File: src/rtl/instr_fetch_reg.sv
// Fetch-side instruction register: owns the PC, fetches over imem req/ack, latches IR + PC, decodes MIPS fields.
// Latency: imem_req 1 cycle after leaving IDLE/HOLD; ir_valid 1 cycle after imem_ack; 3 cycles/instr with 1-cycle ack.
// Backpressure: stall freezes IR in HOLD and blocks new requests; redirect drops IR and squashes an in-flight fetch.
module instr_fetch_reg #(
  parameter int unsigned             DATA_W   = 32,
  parameter int unsigned             ADDR_W   = 32,
  parameter int unsigned             PC_STEP  = 4,
  parameter logic [ADDR_W-1:0]       RESET_PC = '0
) (
  input  logic              clk,
  input  logic              rst_n,
  input  logic              en,
  output logic              imem_req,
  output logic [ADDR_W-1:0] imem_addr,
  input  logic              imem_ack,
  input  logic [DATA_W-1:0] imem_rdata,
  input  logic              stall,
  input  logic              redirect,
  input  logic [ADDR_W-1:0] redirect_pc,
  output logic              ir_valid,
  output logic [DATA_W-1:0] ir,
  output logic [ADDR_W-1:0] ir_pc,
  output logic [5:0]        opcode,
  output logic [4:0]        rs,
  output logic [4:0]        rt,
  output logic [4:0]        rd,
  output logic [4:0]        shamt,
  output logic [5:0]        funct,
  output logic [15:0]       imm16
);

  typedef enum logic [1:0] {
    S_IDLE  = 2'd0,
    S_FETCH = 2'd1,
    S_HOLD  = 2'd2
  } state_e;

  state_e              state_q, state_d;
  logic [ADDR_W-1:0]   pc_q, pc_d;
  logic                req_q, req_d;
  logic [ADDR_W-1:0]   addr_q, addr_d;
  logic [DATA_W-1:0]   ir_q, ir_d;
  logic [ADDR_W-1:0]   ir_pc_q, ir_pc_d;
  logic                valid_q, valid_d;
  // Set when a redirect lands while a request is outstanding: the matching ack must be thrown away.
  logic                squash_q, squash_d;

  // Next-state and register updates; redirect outranks both ack and stall.
  always_comb begin
    state_d  = state_q;
    pc_d     = pc_q;
    req_d    = req_q;
    addr_d   = addr_q;
    ir_d     = ir_q;
    ir_pc_d  = ir_pc_q;
    valid_d  = valid_q;
    squash_d = squash_q;

    unique case (state_q)
      S_IDLE: begin
        if (redirect) begin
          pc_d    = redirect_pc;
          valid_d = 1'b0;
        end else if (en) begin
          state_d = S_FETCH;
          req_d   = 1'b1;
          addr_d  = pc_q;
        end
      end

      S_FETCH: begin
        if (imem_ack) begin
          // The request completes either way, so the handshake always closes here.
          req_d    = 1'b0;
          squash_d = 1'b0;
          if (redirect || squash_q) begin
            // Returned word belongs to the abandoned path; restart from pc via IDLE.
            state_d = S_IDLE;
            valid_d = 1'b0;
            if (redirect) begin
              pc_d = redirect_pc;
            end
          end else begin
            state_d = S_HOLD;
            ir_d    = imem_rdata;
            ir_pc_d = pc_q;
            valid_d = 1'b1;
            pc_d    = pc_q + ADDR_W'(PC_STEP);
          end
        end else if (redirect) begin
          // Keep req/addr steady so memory sees an unbroken handshake; drop its answer later.
          pc_d     = redirect_pc;
          valid_d  = 1'b0;
          squash_d = 1'b1;
        end
      end

      S_HOLD: begin
        if (redirect) begin
          state_d = S_IDLE;
          pc_d    = redirect_pc;
          valid_d = 1'b0;
        end else if (!stall) begin
          valid_d = 1'b0;
          if (en) begin
            state_d = S_FETCH;
            req_d   = 1'b1;
            addr_d  = pc_q;
          end else begin
            state_d = S_IDLE;
          end
        end
      end

      default: begin
        state_d = S_IDLE;
        req_d   = 1'b0;
        valid_d = 1'b0;
      end
    endcase
  end

  // State and datapath registers, cleared asynchronously.
  always_ff @(posedge clk or negedge rst_n) begin
    if (!rst_n) begin
      state_q  <= S_IDLE;
      pc_q     <= RESET_PC;
      req_q    <= 1'b0;
      addr_q   <= RESET_PC;
      ir_q     <= '0;
      ir_pc_q  <= '0;
      valid_q  <= 1'b0;
      squash_q <= 1'b0;
    end else begin
      state_q  <= state_d;
      pc_q     <= pc_d;
      req_q    <= req_d;
      addr_q   <= addr_d;
      ir_q     <= ir_d;
      ir_pc_q  <= ir_pc_d;
      valid_q  <= valid_d;
      squash_q <= squash_d;
    end
  end

  assign imem_req  = req_q;
  assign imem_addr = addr_q;
  assign ir_valid  = valid_q;
  assign ir        = ir_q;
  assign ir_pc     = ir_pc_q;

  // Decoded fields are pure slices of the low 32 bits of IR.
  assign opcode = ir_q[31:26];
  assign rs     = ir_q[25:21];
  assign rt     = ir_q[20:16];
  assign rd     = ir_q[15:11];
  assign shamt  = ir_q[10:6];
  assign funct  = ir_q[5:0];
  assign imm16  = ir_q[15:0];

endmodule

File: config.mk
export PLATFORM = asap7
export DESIGN_NAME = instr_fetch_reg
export DESIGN_NICKNAME = d
export VERILOG_FILES = /design/src/rtl/instr_fetch_reg.sv
export SDC_FILE = /design/constraint.sdc
export NUM_CORES = 1
export LEC_CHECK = 0
export ABC_AREA = 0
export BUFFER_PORTS_ARGS = -buffer_cell BUFx3_ASAP7_75t_R
export CAP_MARGIN = 20
export CORE_MARGIN = 0.75
export CORE_UTILIZATION = 55
export CORNER = BC
export DETAILED_ROUTE_END_ITERATION = 8
export PLACE_DENSITY_LB_ADDON = 0.08
export SLEW_MARGIN = 20
export SYNTH_ARGS = -nofsm -noshare
export SYNTH_HDL_FRONTEND = slang
export SYNTH_SLANG_ARGS = --single-unit
File: constraint.sdc
# times in ps, capacitances in fF
create_clock -name clk -period 370 [get_ports clk]
set_input_delay 0 -clock clk [delete_from_list [all_inputs] [get_ports clk]]
set_output_delay 0 -clock clk [all_outputs]
set_load 2 [all_outputs]
==> impl_metrics.csv, run 1 <==
group,metric,value,unit
worst_setup_path,cp_data_arrival_time,329,ps
synthesis,synth_comb_area_leader,"compound AO/OA/AOI/OAI gates",
global_routing,grt_pass1_wl,4050,um
worst_hold_path,worstHoldPathCells,7,
place,place_area,122,um2
routing,drt_iter0_drc,240,
sta,slew_violations,0,
run,maxCapViolations,0,
finish,finalNetCount,1361,
sta,post-route-period-util,76.2,%
sta,fmax,3550,MHz
sta,finalSetupViolCount,0,
floorplanning,core,179,um2
synthesis,ys_ff_latch,133,
sta,skew,6.71,ps
place,dp_hpwl,1550,um
place,gp_congestion,0.564,
sta,slew_headroom,57.1,%
clock_tree,cts_buffers,17,
sta,finalSetupTns,0,ps
worst_setup_path,crit_path_max_fanout,65,
clock_tree,htreeDepth,4,
global_routing,grt_use_total,13.9,%
clock_tree,cts-resized-gates,0,
finish,multi_input_area,37.0,um2
finish,layout-drive-gt1-share,51.1,%
worst_setup_path,crit_required,417,ps
sta,finalCriticalPeriod,282,ps
worst_setup_path,rr_worst_depth,7,
clock_tree,clk_latency,65,ps
clock_tree,cts_root_buf,"BUFx4",
synthesis,syn_avg_cell_area,0.135,um2
global_routing,grt-ovfl-total,0,
worst_hold_path,min_path_type,"input pin to register",
synthesis,ys_seq_area_share,50.2,%
routing,dr.pass1.iters,4,
floorplanning,ios,216,
floorplanning,die_x,15.0,um
finish,areaGrowthSynthToFinish,46.6,%
clock_tree,cts_sinks,133,
clock_tree,cts_tree,"built",
finish,ff_latch_area,50.4,um2
power_and_ir_drop,ir_drop,5.58,mV
worst_setup_path,critPathKind,"register to register",
finish,num_antenna_cells,0,
clock_tree,clk_pin_slew,12,ps
floorplanning,start_util,56.2,%
power_and_ir_drop,power,2820,uW
routing,wirelength,2550,um
synthesis,synthSimpleGateAreaFrac,16.3,%
synthesis,synth_compound_area_share,19.9,%
routing,route.detailed.drc,0,
worst_setup_path,cp-end-kind,"register",
global_routing,grt_pass1_vias,8443,
routing,ant_nets,0,
power_and_ir_drop,p_leak,0.0762,uW
sta,hold_viol,0,
floorplanning,num_rows,49,
power_and_ir_drop,p_per_area,19200,nW/um2
synthesis,ys_types,34,
finish,final_util,82.4,%
synthesis,yosys_warnings,1,
finish,fillers,761,
synthesis,synthAdderAreaFrac,0,%
routing,vias_per_cell,6.35,
sta,fin_hold_ws,1.69,ps
worst_setup_path,critPathLaunchType,"register",
sta,rsz0062_at_grt,"false",
global_routing,grt_max_degree,72,
routing,wl_per_cell,1.82,um
sta,worst_pin_slew,137,ps
place,port_buffers,215,
floorplanning,dieHeight,15.0,um
floorplanning,die-area,225,um2
clock_tree,clk_path_buf_depth,2,
synthesis,syn_inst,741,
status,status,"completed",
finish,fin_area,147,um2
synthesis,synth_area,100,um2
routing,vias,8905,
synthesis,synth-xor-area-share,0.494,%
-- area by class of cell --
class	count	area share, %
inverters	137	4.07
flip-flops and latches	133	34.3
tie cells	133	3.95
well taps	98	1.94
repair buffers	495	27.0
multi-input cells	374	25.1
clock buffers	23	3.12
clock inverters	9	0.515
-- synth_stat cells --
cell         number  area share [%]
AND2x2           36             3.1
OR2x2             9            0.78
AND5x1            2            0.23
OR3x2             1            0.10
BUFx6f            1            0.15
AO222x2           1            0.17
AND3x1            4            0.35
AO22x1           13             1.7
OR2x4             1            0.12
TIEHIx1           1           0.044
DFFASRHQNx1     133              50
OR5x1             7            0.81
AO221x1           3            0.44
XNOR2x1           1            0.17
BUFx3             2            0.17
OA211x2           2            0.23
OA21x2           81             8.2
AO32x1           19             2.2
AOI21x1           2            0.23
BUFx2            93             6.8
OR3x4             1            0.13
INVx1           137             6.0
OAI22x1           1            0.15
AND4x1            2            0.20
OR4x1            12             1.2
OR4x2             4            0.46
NOR2x1           14             1.2
AO21x1           65             5.7
NOR3x1            3            0.48
OR3x1            11            0.96
OAI21x1           6            0.70
AOI22x1           1            0.15
XNOR2x2           2            0.32
NAND2x1          70             6.1
-- logic make-up after synthesis --
group	count (synthesis)
buf+inv	233
compound gates	194
simple gates	177
flops	133
xor+xnor	3
other cells	1
-- layout by cell type (no fill, tap or decap), types with 3 or more instances in the layout --
cell / Yosys / routed
AO221x1: 3 / 3
OA21x2: 81 / 81
TIEHIx1: 1 / 133
BUFx6f: 1 / 3
OR4x2: 4 / 4
AND2x2: 36 / 36
AO32x1: 19 / 19
AO21x1: 65 / 65
OR4x1: 12 / 12
NOR2x1: 14 / 14
NOR3x1: 3 / 3
INVx3: 0 / 4
OAI21x1: 6 / 6
AND3x1: 4 / 4
BUFx2: 93 / 272
INVx4: 0 / 3
BUFx10: 0 / 16
DFFASRHQNx1: 133 / 133
OR3x1: 11 / 11
OR2x2: 9 / 9
AO22x1: 13 / 13
BUFx12: 0 / 3
NAND2x1: 70 / 70
INVx1: 137 / 137
OR5x1: 7 / 7
BUFx8: 0 / 3
BUFx3: 2 / 219
-- final timing paths --
kind	startpoint	endpoint	slack, ps
worst max-delay path	state_q[0]	pc_q[3]	88
worst min-delay path	redirect_pc[26]	pc_q[26]	2
worst max register to register	state_q[0]	pc_q[3]	88
worst min register to register	ir_pc[2]	ir_pc[2]	40
max in group asynchronous	rst_n	pc_q[10]	241
min in group asynchronous	rst_n	imem_addr[3]	4
-- report_power, final --
group	total [uW]	switching, uW	internal, uW
Combinational	1310	586	720
Clock	595	235	360
Sequential	921	112	808
Total	2820	934	1890
-- worst max-delay path: stages, from the launching register on --
cell and delay, ps:
DFFASRHQNx1 63, INVx1 30, AND5x2 43, BUFx6f 26, AND2x2 30, OA21x2 17, AO21x1 12, BUFx2 13
-- per-layer routing --
metal,part of all wire (%),global-route usage (%),wire length (um),vias up
M7,0,0,0,-
M6,0,0,0,0
M5,4.9,4.74,126,0
M4,11,4.77,290,170
M3,52,29.7,1340,753
M2,31,29.2,795,4675
M1,-,-,-,3307
-- through the flow --
step | setup WS [ps] | cells
floorplan | 134 | 873
global placement | 112 | 1097
detailed placement | 110 | 1097
CTS | 98.7 | 1359
global route | 85.9 | 1402
finish | 88.0 | 1402
-- flip-flops by register name (all words and copies together), names as in the netlist --
register	cells
ir_valid	1
imem_req	1
squash_q	1
pc_q	32
imem_addr	32
state_q	2
ir_pc	32
ir	32
-- timing repair --
item | in CTS | in global routing
setup buffers | 0 | 0
hold buffers | 230 | 42
hold endpoints to repair | 138 | 117
Power figures use the tool's default switching activity.
==> run 2: changes to the inputs <==
- ABC_AREA: 0 -> 1
- clock period: 370 -> 290 ps (I/O delays scaled with it)
==> run 2 against run 1 <==
Compared with the run above: the flow now finishes with violations (hold timing); maximum frequency up 9.5%; global-route usage is 1.4 points lower; worst setup slack got worse by 55 ps; synthesized area grew 6.7%; clock power increased by 27%; combinational power grew 21%; sequential share of layout area decreased by 2.0 points; first-iteration DRC count down 29%; sequential cell count stayed put; die area grew 6.1%; wire length is 2.1% higher; worst hold slack worse by 3.4 ps; critical endpoint is now pc_q[21]; highest routed layer unchanged.
==> impl_metrics.csv, run 2 <==
group,metric,value,unit
status,status,"finished with violations",
status,violations,"hold timing",
synthesis,synth_top_area_share,47.1,%
place,gp_congestion,0.566,
power_and_ir_drop,power.share.switching,34.2,%
clock_tree,cts_root_buf,"BUFx4",
synthesis,ys_ff_latch,133,
synthesis,ys_top_cells_by_area,"DFFASRHQNx1 (47%), AO21x1 (9.6%), NOR2x1 (8.7%), INVx1 (5.6%), BUFx2 (4.3%)",
routing,vias,9185,
sta,post-route-period-util,88.8,%
place,dp_cells,1178,
floorplanning,dieHeight,15.5,um
worst_setup_path,crit_path_max_fanout,34,
floorplanning,num_rows,51,
clock_tree,htreeDepth,4,
finish,final_cell_mix,"BUFx2 (314), BUFx3 (222), INVx1 (136)",
synthesis,yosys_warnings,1,
worst_setup_path,cp-end-kind,"register",
run,maxCapViolations,0,
sta,rsz0062_at_grt,"false",
finish,final_common_cell,"BUFx2",
sta,slew_violations,0,
routing,ant_nets,0,
global_routing,grt_use_total,12.5,%
sta,worst_pin_slew,152,ps
routing,wirelength,2610,um
synthesis,ys_types,34,
clock_tree,clk_path_buf_depth,2,
sta,skew,9.18,ps
sta,fmax,3880,MHz
sta,finalCriticalPeriod,257,ps
power_and_ir_drop,seqPwrFrac,32.5,%
synthesis,ys_seq_area_share,47.1,%
synthesis,syn_inst,806,
synthesis,synth_most_common_cell,"INVx1",
power_and_ir_drop,netSwitchingPower,1190,uW
finish,areaGrowthSynthToFinish,46.0,%
finish,fin_cells,1524,
worst_hold_path,min_path_type,"input pin to register",
floorplanning,die_x,15.5,um
floorplanning,ios,216,
clock_tree,clk_latency,66,ps
place,port_buffers,215,
clock_tree,cts_buffers,17,
floorplanning,core,192,um2
power_and_ir_drop,combPwrFrac,45.8,%
global_routing,grt-ovfl-total,0,
worst_setup_path,critPathLaunchType,"register",
global_routing,grt_pass1_vias,8696,
finish,layout-drive-gt1-share,46.1,%
power_and_ir_drop,p_per_area,22300,nW/um2
global_routing,grt_max_degree,57,
sta,fin_hold_ws,-1.73,ps
synthesis,synth_common_cells,"INVx1 (136), DFFASRHQNx1 (133), AO21x1 (118)",
finish,finalNetCount,1479,
routing,drt_iter0_drc,170,
power_and_ir_drop,p_leak,0.0789,uW
worst_setup_path,critPathKind,"register to register",
sta,slew_headroom,52.4,%
routing,dr.pass1.iters,4,
worst_setup_path,cp_data_arrival_time,317,ps
finish,num_antenna_cells,0,
routing,wl_per_cell,1.71,um
clock_tree,cts_sinks,133,
floorplanning,start_util,55.8,%
synthesis,synth_area,107,um2
worst_setup_path,crit_required,349,ps
power_and_ir_drop,intPower,2290,uW
clock_tree,clk_pin_slew,11,ps
synthesis,postSynth.topFlopCell,"DFFASRHQNx1",
synthesis,yosysTopAreaCell,"DFFASRHQNx1",
global_routing,grt_pass1_wl,3980,um
place,dp_hpwl,1620,um
clock_tree,cts_setup_buffers,0,
power_and_ir_drop,pwr-share-clk,21.7,%
sta,finalSetupViolCount,0,
sta,finalSetupTns,0,ps
synthesis,async_flop_share,100,%
routing,route.detailed.drc,0,
floorplanning,die-area,239,um2
routing,vias_per_cell,6.03,
power_and_ir_drop,ir_drop,8.38,mV
sta,hold_viol,1,
synthesis,syn_avg_cell_area,0.133,um2
clock_tree,cts_tree,"built",
run 2: changes by cell type after synthesis, moves of 11 or more:
cell     previous run  this run
AND3x1              4        28
AO21x1             65       118
AO22x1             13         1
AO32x1             19         5
AOI21x1             2        25
AOI22x1             1        14
BUFx2              93        63
BUFx3               2        13
NAND2x1            70        45
NOR2x1             14       106
OA21x2             81        18
run 2: stage by stage:
| step | power [uW] | instance area (um2) | utilization (%) | setup slack [ps] |
|---|---|---|---|---|
| 2_1_floorplan | 2030 | 113 | - | 92.9 |
| 3_3_place_gp | 2510 | 128 | 66.8 | 60.4 |
| 3_5_place_dp | 2530 | 128 | 66.8 | 58.1 |
| 4_1_cts | 3440 | 151 | 78.9 | 35.2 |
| 5_1_grt | 3590 | 156 | 81.5 | 24.9 |
| 6_report | 3480 | 156 | 81.5 | 32.6 |
run 2: critical path, cell delays in order (launching register included):
cell	delay (ps)
DFFASRHQNx1	63
NOR2x2	24
NAND2x2	15
NOR2x2	20
BUFx3	40
AND2x2	32
AOI22x1	10
BUFx2	16
AOI22x1	7
BUFx2	17
run 2: cell type report:
type / count / area, um2
sequential: 133 / 50.4
timing repair buffer: 541 / 43.0
multi-input combinational: 442 / 42.5
fill: 872 / 35.5
inverter: 141 / 6.27
tie: 133 / 5.82
clock buffer: 23 / 4.59
tap: 102 / 2.97
clock inverter: 9 / 0.758
run 2: what timing repair did:
action	4_1_cts	5_1_grt
hold endpoints to repair	116	39
resized for setup	0	0
hold buffers	244	70
run 2: cells by family (layout without fill, tap and decap cells):
family | after synthesis | after routing | share of synthesized area, %
buffers and inverters | 230 | 714 | 13.2
other | 1 | 133 | 0.0408
DFF | 133 | 133 | 47.1
and+or+nand+nor | 243 | 243 | 20.9
AOI/OAI and AO/OA | 197 | 197 | 18.5
xor gates and xnor gates | 2 | 2 | 0.299
run 2: path summary, 6_finish.rpt:
check | start | end | slack [ps] | depth (start not counted)
setup / recovery | state_q[0] | pc_q[21] | 33 | 9
hold / removal | redirect_pc[12] | pc_q[12] | -2 | 7
setup reg to reg | state_q[0] | pc_q[21] | 33 | 9
hold reg to reg | ir_pc[23] | ir_pc[23] | 40 | 1
max in group asynchronous | rst_n | ir[21] | 235 | 6
min in group asynchronous | rst_n | imem_addr[15] | 0.6 | 7
run 2: power groups by stage:
| stage | Sequential (uW) | Combinational [uW] | Clock (uW) |
|---|---|---|---|
| final | 1130 | 1590 | 756 |
| after global placement | 1140 | 1380 | 0 |
| after floorplan | 1110 | 928 | 0 |
| after detailed placement | 1140 | 1390 | 0 |
| after CTS | 1130 | 1560 | 757 |
| after global routing | 1140 | 1660 | 782 |
run 2: layer usage:
metal  track usage [%]  wire (um)  up-vias
M1                   -          -     3537
M2                26.7        871     4884
M3                26.7       1370      630
M4                3.49        259      134
M5                4.57        108        0
M6                   0          0        0
M7                   0          0        -
==> run 3: changes to the inputs <==
- CTS_BUF_LIST: default -> BUFx4_ASAP7_75t_R
==> run 3 against run 2 <==
Compared with the run above: the flow now finishes without violations; maximum frequency shrank 1.9%; critical path depth is the same; worst hold slack gained 4.7 ps; sequential cell count is the same; worst setup slack lost 4.9 ps; largest cell class unchanged.
==> impl_metrics.csv, run 3 (synthesis results as in run 2) <==
group,metric,value,unit
worst_setup_path,rrSetupSlack,28,ps
place,dp_cells,1178,
worst_setup_path,cp_top_family,"simple AND/OR/NAND/NOR gates",
clock_tree,cts_tree,"built",
sta,finalCriticalPeriod,262,ps
worst_setup_path,crit_path_max_fanout,34,
worst_setup_path,rr_worst_depth,9,
finish,final_cell_mix,"BUFx2 (257), BUFx3 (222), INVx1 (136)",
floorplanning,core,192,um2
finish,fin_cells,1467,
sta,slew_headroom,55.9,%
routing,vias,8845,
sta,post-route-period-util,90.4,%
global_routing,grt_use_total,12.7,%
clock_tree,cts_buffers,17,
clock_tree,clk_pin_slew,18,ps
worst_setup_path,cp_num_buf_inv,3,
sta,finalSetupViolCount,0,
worst_hold_path,worstHoldStart,"imem_rdata[11]",
floorplanning,num_rows,51,
finish,layout-drive-gt1-share,43.8,%
power_and_ir_drop,pwr-share-clk,13.9,%
sta,hold_viol,0,
power_and_ir_drop,power.share.switching,36.9,%
worst_setup_path,cpMaxStageDelayCell,"DFFASRHQNx1",
routing,wirelength,2470,um
clock_tree,clk_latency,56,ps
clock_tree,cts_sinks,133,
worst_setup_path,r2r_end,"pc_q[21]",
sta,worst_pin_slew,141,ps
worst_setup_path,cp_data_arrival_time,313,ps
floorplanning,start_util,55.8,%
worst_hold_path,min_path_type,"input pin to register",
routing,drt_iter0_drc,222,
sta,finalSetupTns,0,ps
finish,areaGrowthSynthToFinish,39.8,%
finish,num_antenna_cells,0,
floorplanning,die_x,15.5,um
worst_setup_path,critPathKind,"register to register",
worst_setup_path,crit_chain,"NOR2x2, NAND2x2, NOR2x2, BUFx3, AND2x2, AOI22x1, BUFx2, AOI22x1, BUFx2",
routing,vias_per_cell,6.03,
worst_setup_path,path_depth,9,
worst_setup_path,r2r_start,"state_q[0]",
place,gp_congestion,0.566,
power_and_ir_drop,p_leak,0.0734,uW
power_and_ir_drop,netSwitchingPower,1150,uW
finish,final_common_cell,"BUFx2",
worst_setup_path,critPathLaunchType,"register",
global_routing,grt_pass1_vias,8611,
power_and_ir_drop,ir_drop,6.01,mV
sta,slew_violations,0,
clock_tree,cts_root_buf,"BUFx4",
worst_setup_path,crit_end,"pc_q[21]",
floorplanning,dieHeight,15.5,um
global_routing,grt_pass1_wl,4010,um
power_and_ir_drop,combPwrFrac,50.1,%
place,port_buffers,215,
run,maxCapViolations,0,
worst_setup_path,startpoint,"state_q[0]",
floorplanning,ios,216,
sta,skew,3.47,ps
routing,ant_nets,0,
status,status,"completed",
clock_tree,htreeDepth,4,
power_and_ir_drop,p_per_area,20900,nW/um2
finish,finalNetCount,1422,
routing,dr.pass1.iters,4,
power_and_ir_drop,seqPwrFrac,35.9,%
worst_setup_path,cpPeakStageDelay,65,ps
power_and_ir_drop,intPower,1970,uW
clock_tree,clk_path_buf_depth,2,
global_routing,grt-ovfl-total,0,
floorplanning,die-area,239,um2
routing,wl_per_cell,1.68,um
worst_setup_path,crit_required,340,ps
finish,fillers,960,
finish,final_util,78.0,%
worst_setup_path,cp-end-kind,"register",
routing,route.detailed.drc,0,
sta,rsz0062_at_grt,"false",
clock_tree,cts-resized-gates,0,
global_routing,grt_max_degree,57,
place,dp_hpwl,1620,um
sta,fmax,3810,MHz
-- run 3: worst min path at each step --
stage	end	slack, ps	cells after the start
2_1_floorplan	imem_addr[0]	-17	0
3_3_place_gp	ir_pc[17]	12	1
3_5_place_dp	pc_q[0]	14	2
4_1_cts	ir[1]	-10	5
5_1_grt	ir[9]	0.03	6
6_report	ir[11]	3	6
-- run 3: timing repair --
| item | CTS | global route |
|---|---|---|
| hold buffers | 243 | 14 |
| endpoints found under the hold margin | 111 | 15 |
| setup buffers | 0 | 0 |
| endpoints found under the setup margin | 0 | 0 |
-- run 3: power by group through the flow --
| stage | Combinational, uW | Clock [uW] | Sequential, uW |
|---|---|---|---|
| global route | 1630 | 461 | 1140 |
| CTS | 1550 | 439 | 1120 |
| finish | 1570 | 436 | 1120 |
| global placement | 1380 | 0 | 1140 |
| detailed placement | 1390 | 0 | 1140 |
| floorplan | 928 | 0 | 1110 |
-- run 3: worst min-delay path: cells and delay by family --
kind                   cells  cell delay (ps)
buffers and inverters      5               58
AO/OA/AOI/OAI              1               13
-- run 3: per-stage QoR --
step	area (um2)	hold slack (ps)	worst slack, ps	total power [uW]
6_report	150	2.96	27.7	3130
5_1_grt	150	0.0275	19.8	3230
4_1_cts	149	-10.0	34.6	3110
3_5_place_dp	128	13.9	58.1	2530
3_3_place_gp	128	12.0	60.4	2510
2_1_floorplan	113	-16.9	92.9	2030
-- run 3: layer usage --
layer / up-vias / routed length [um] / global-route usage, %
M1: 3423 / - / -
M2: 4681 / 858 / 27.8
M6: 0 / 0 / 0
M3: 602 / 1260 / 26.6
M4: 135 / 247 / 3.52
M5: 4 / 102 / 4.06
M7: - / 0 / 0
-- run 3: layout make-up --
cell class | count | area [um2] | area share, %
repair buffers | 484 | 38.9 | 26.0
flip-flops and latches | 133 | 50.4 | 33.7
clock buffers | 17 | 1.74 | 1.16
clock inverters | 15 | 1.11 | 0.740
multi-input cells | 442 | 42.5 | 28.4
tie cells | 133 | 5.82 | 3.89
well taps | 102 | 2.97 | 1.99
inverters | 141 | 6.27 | 4.19
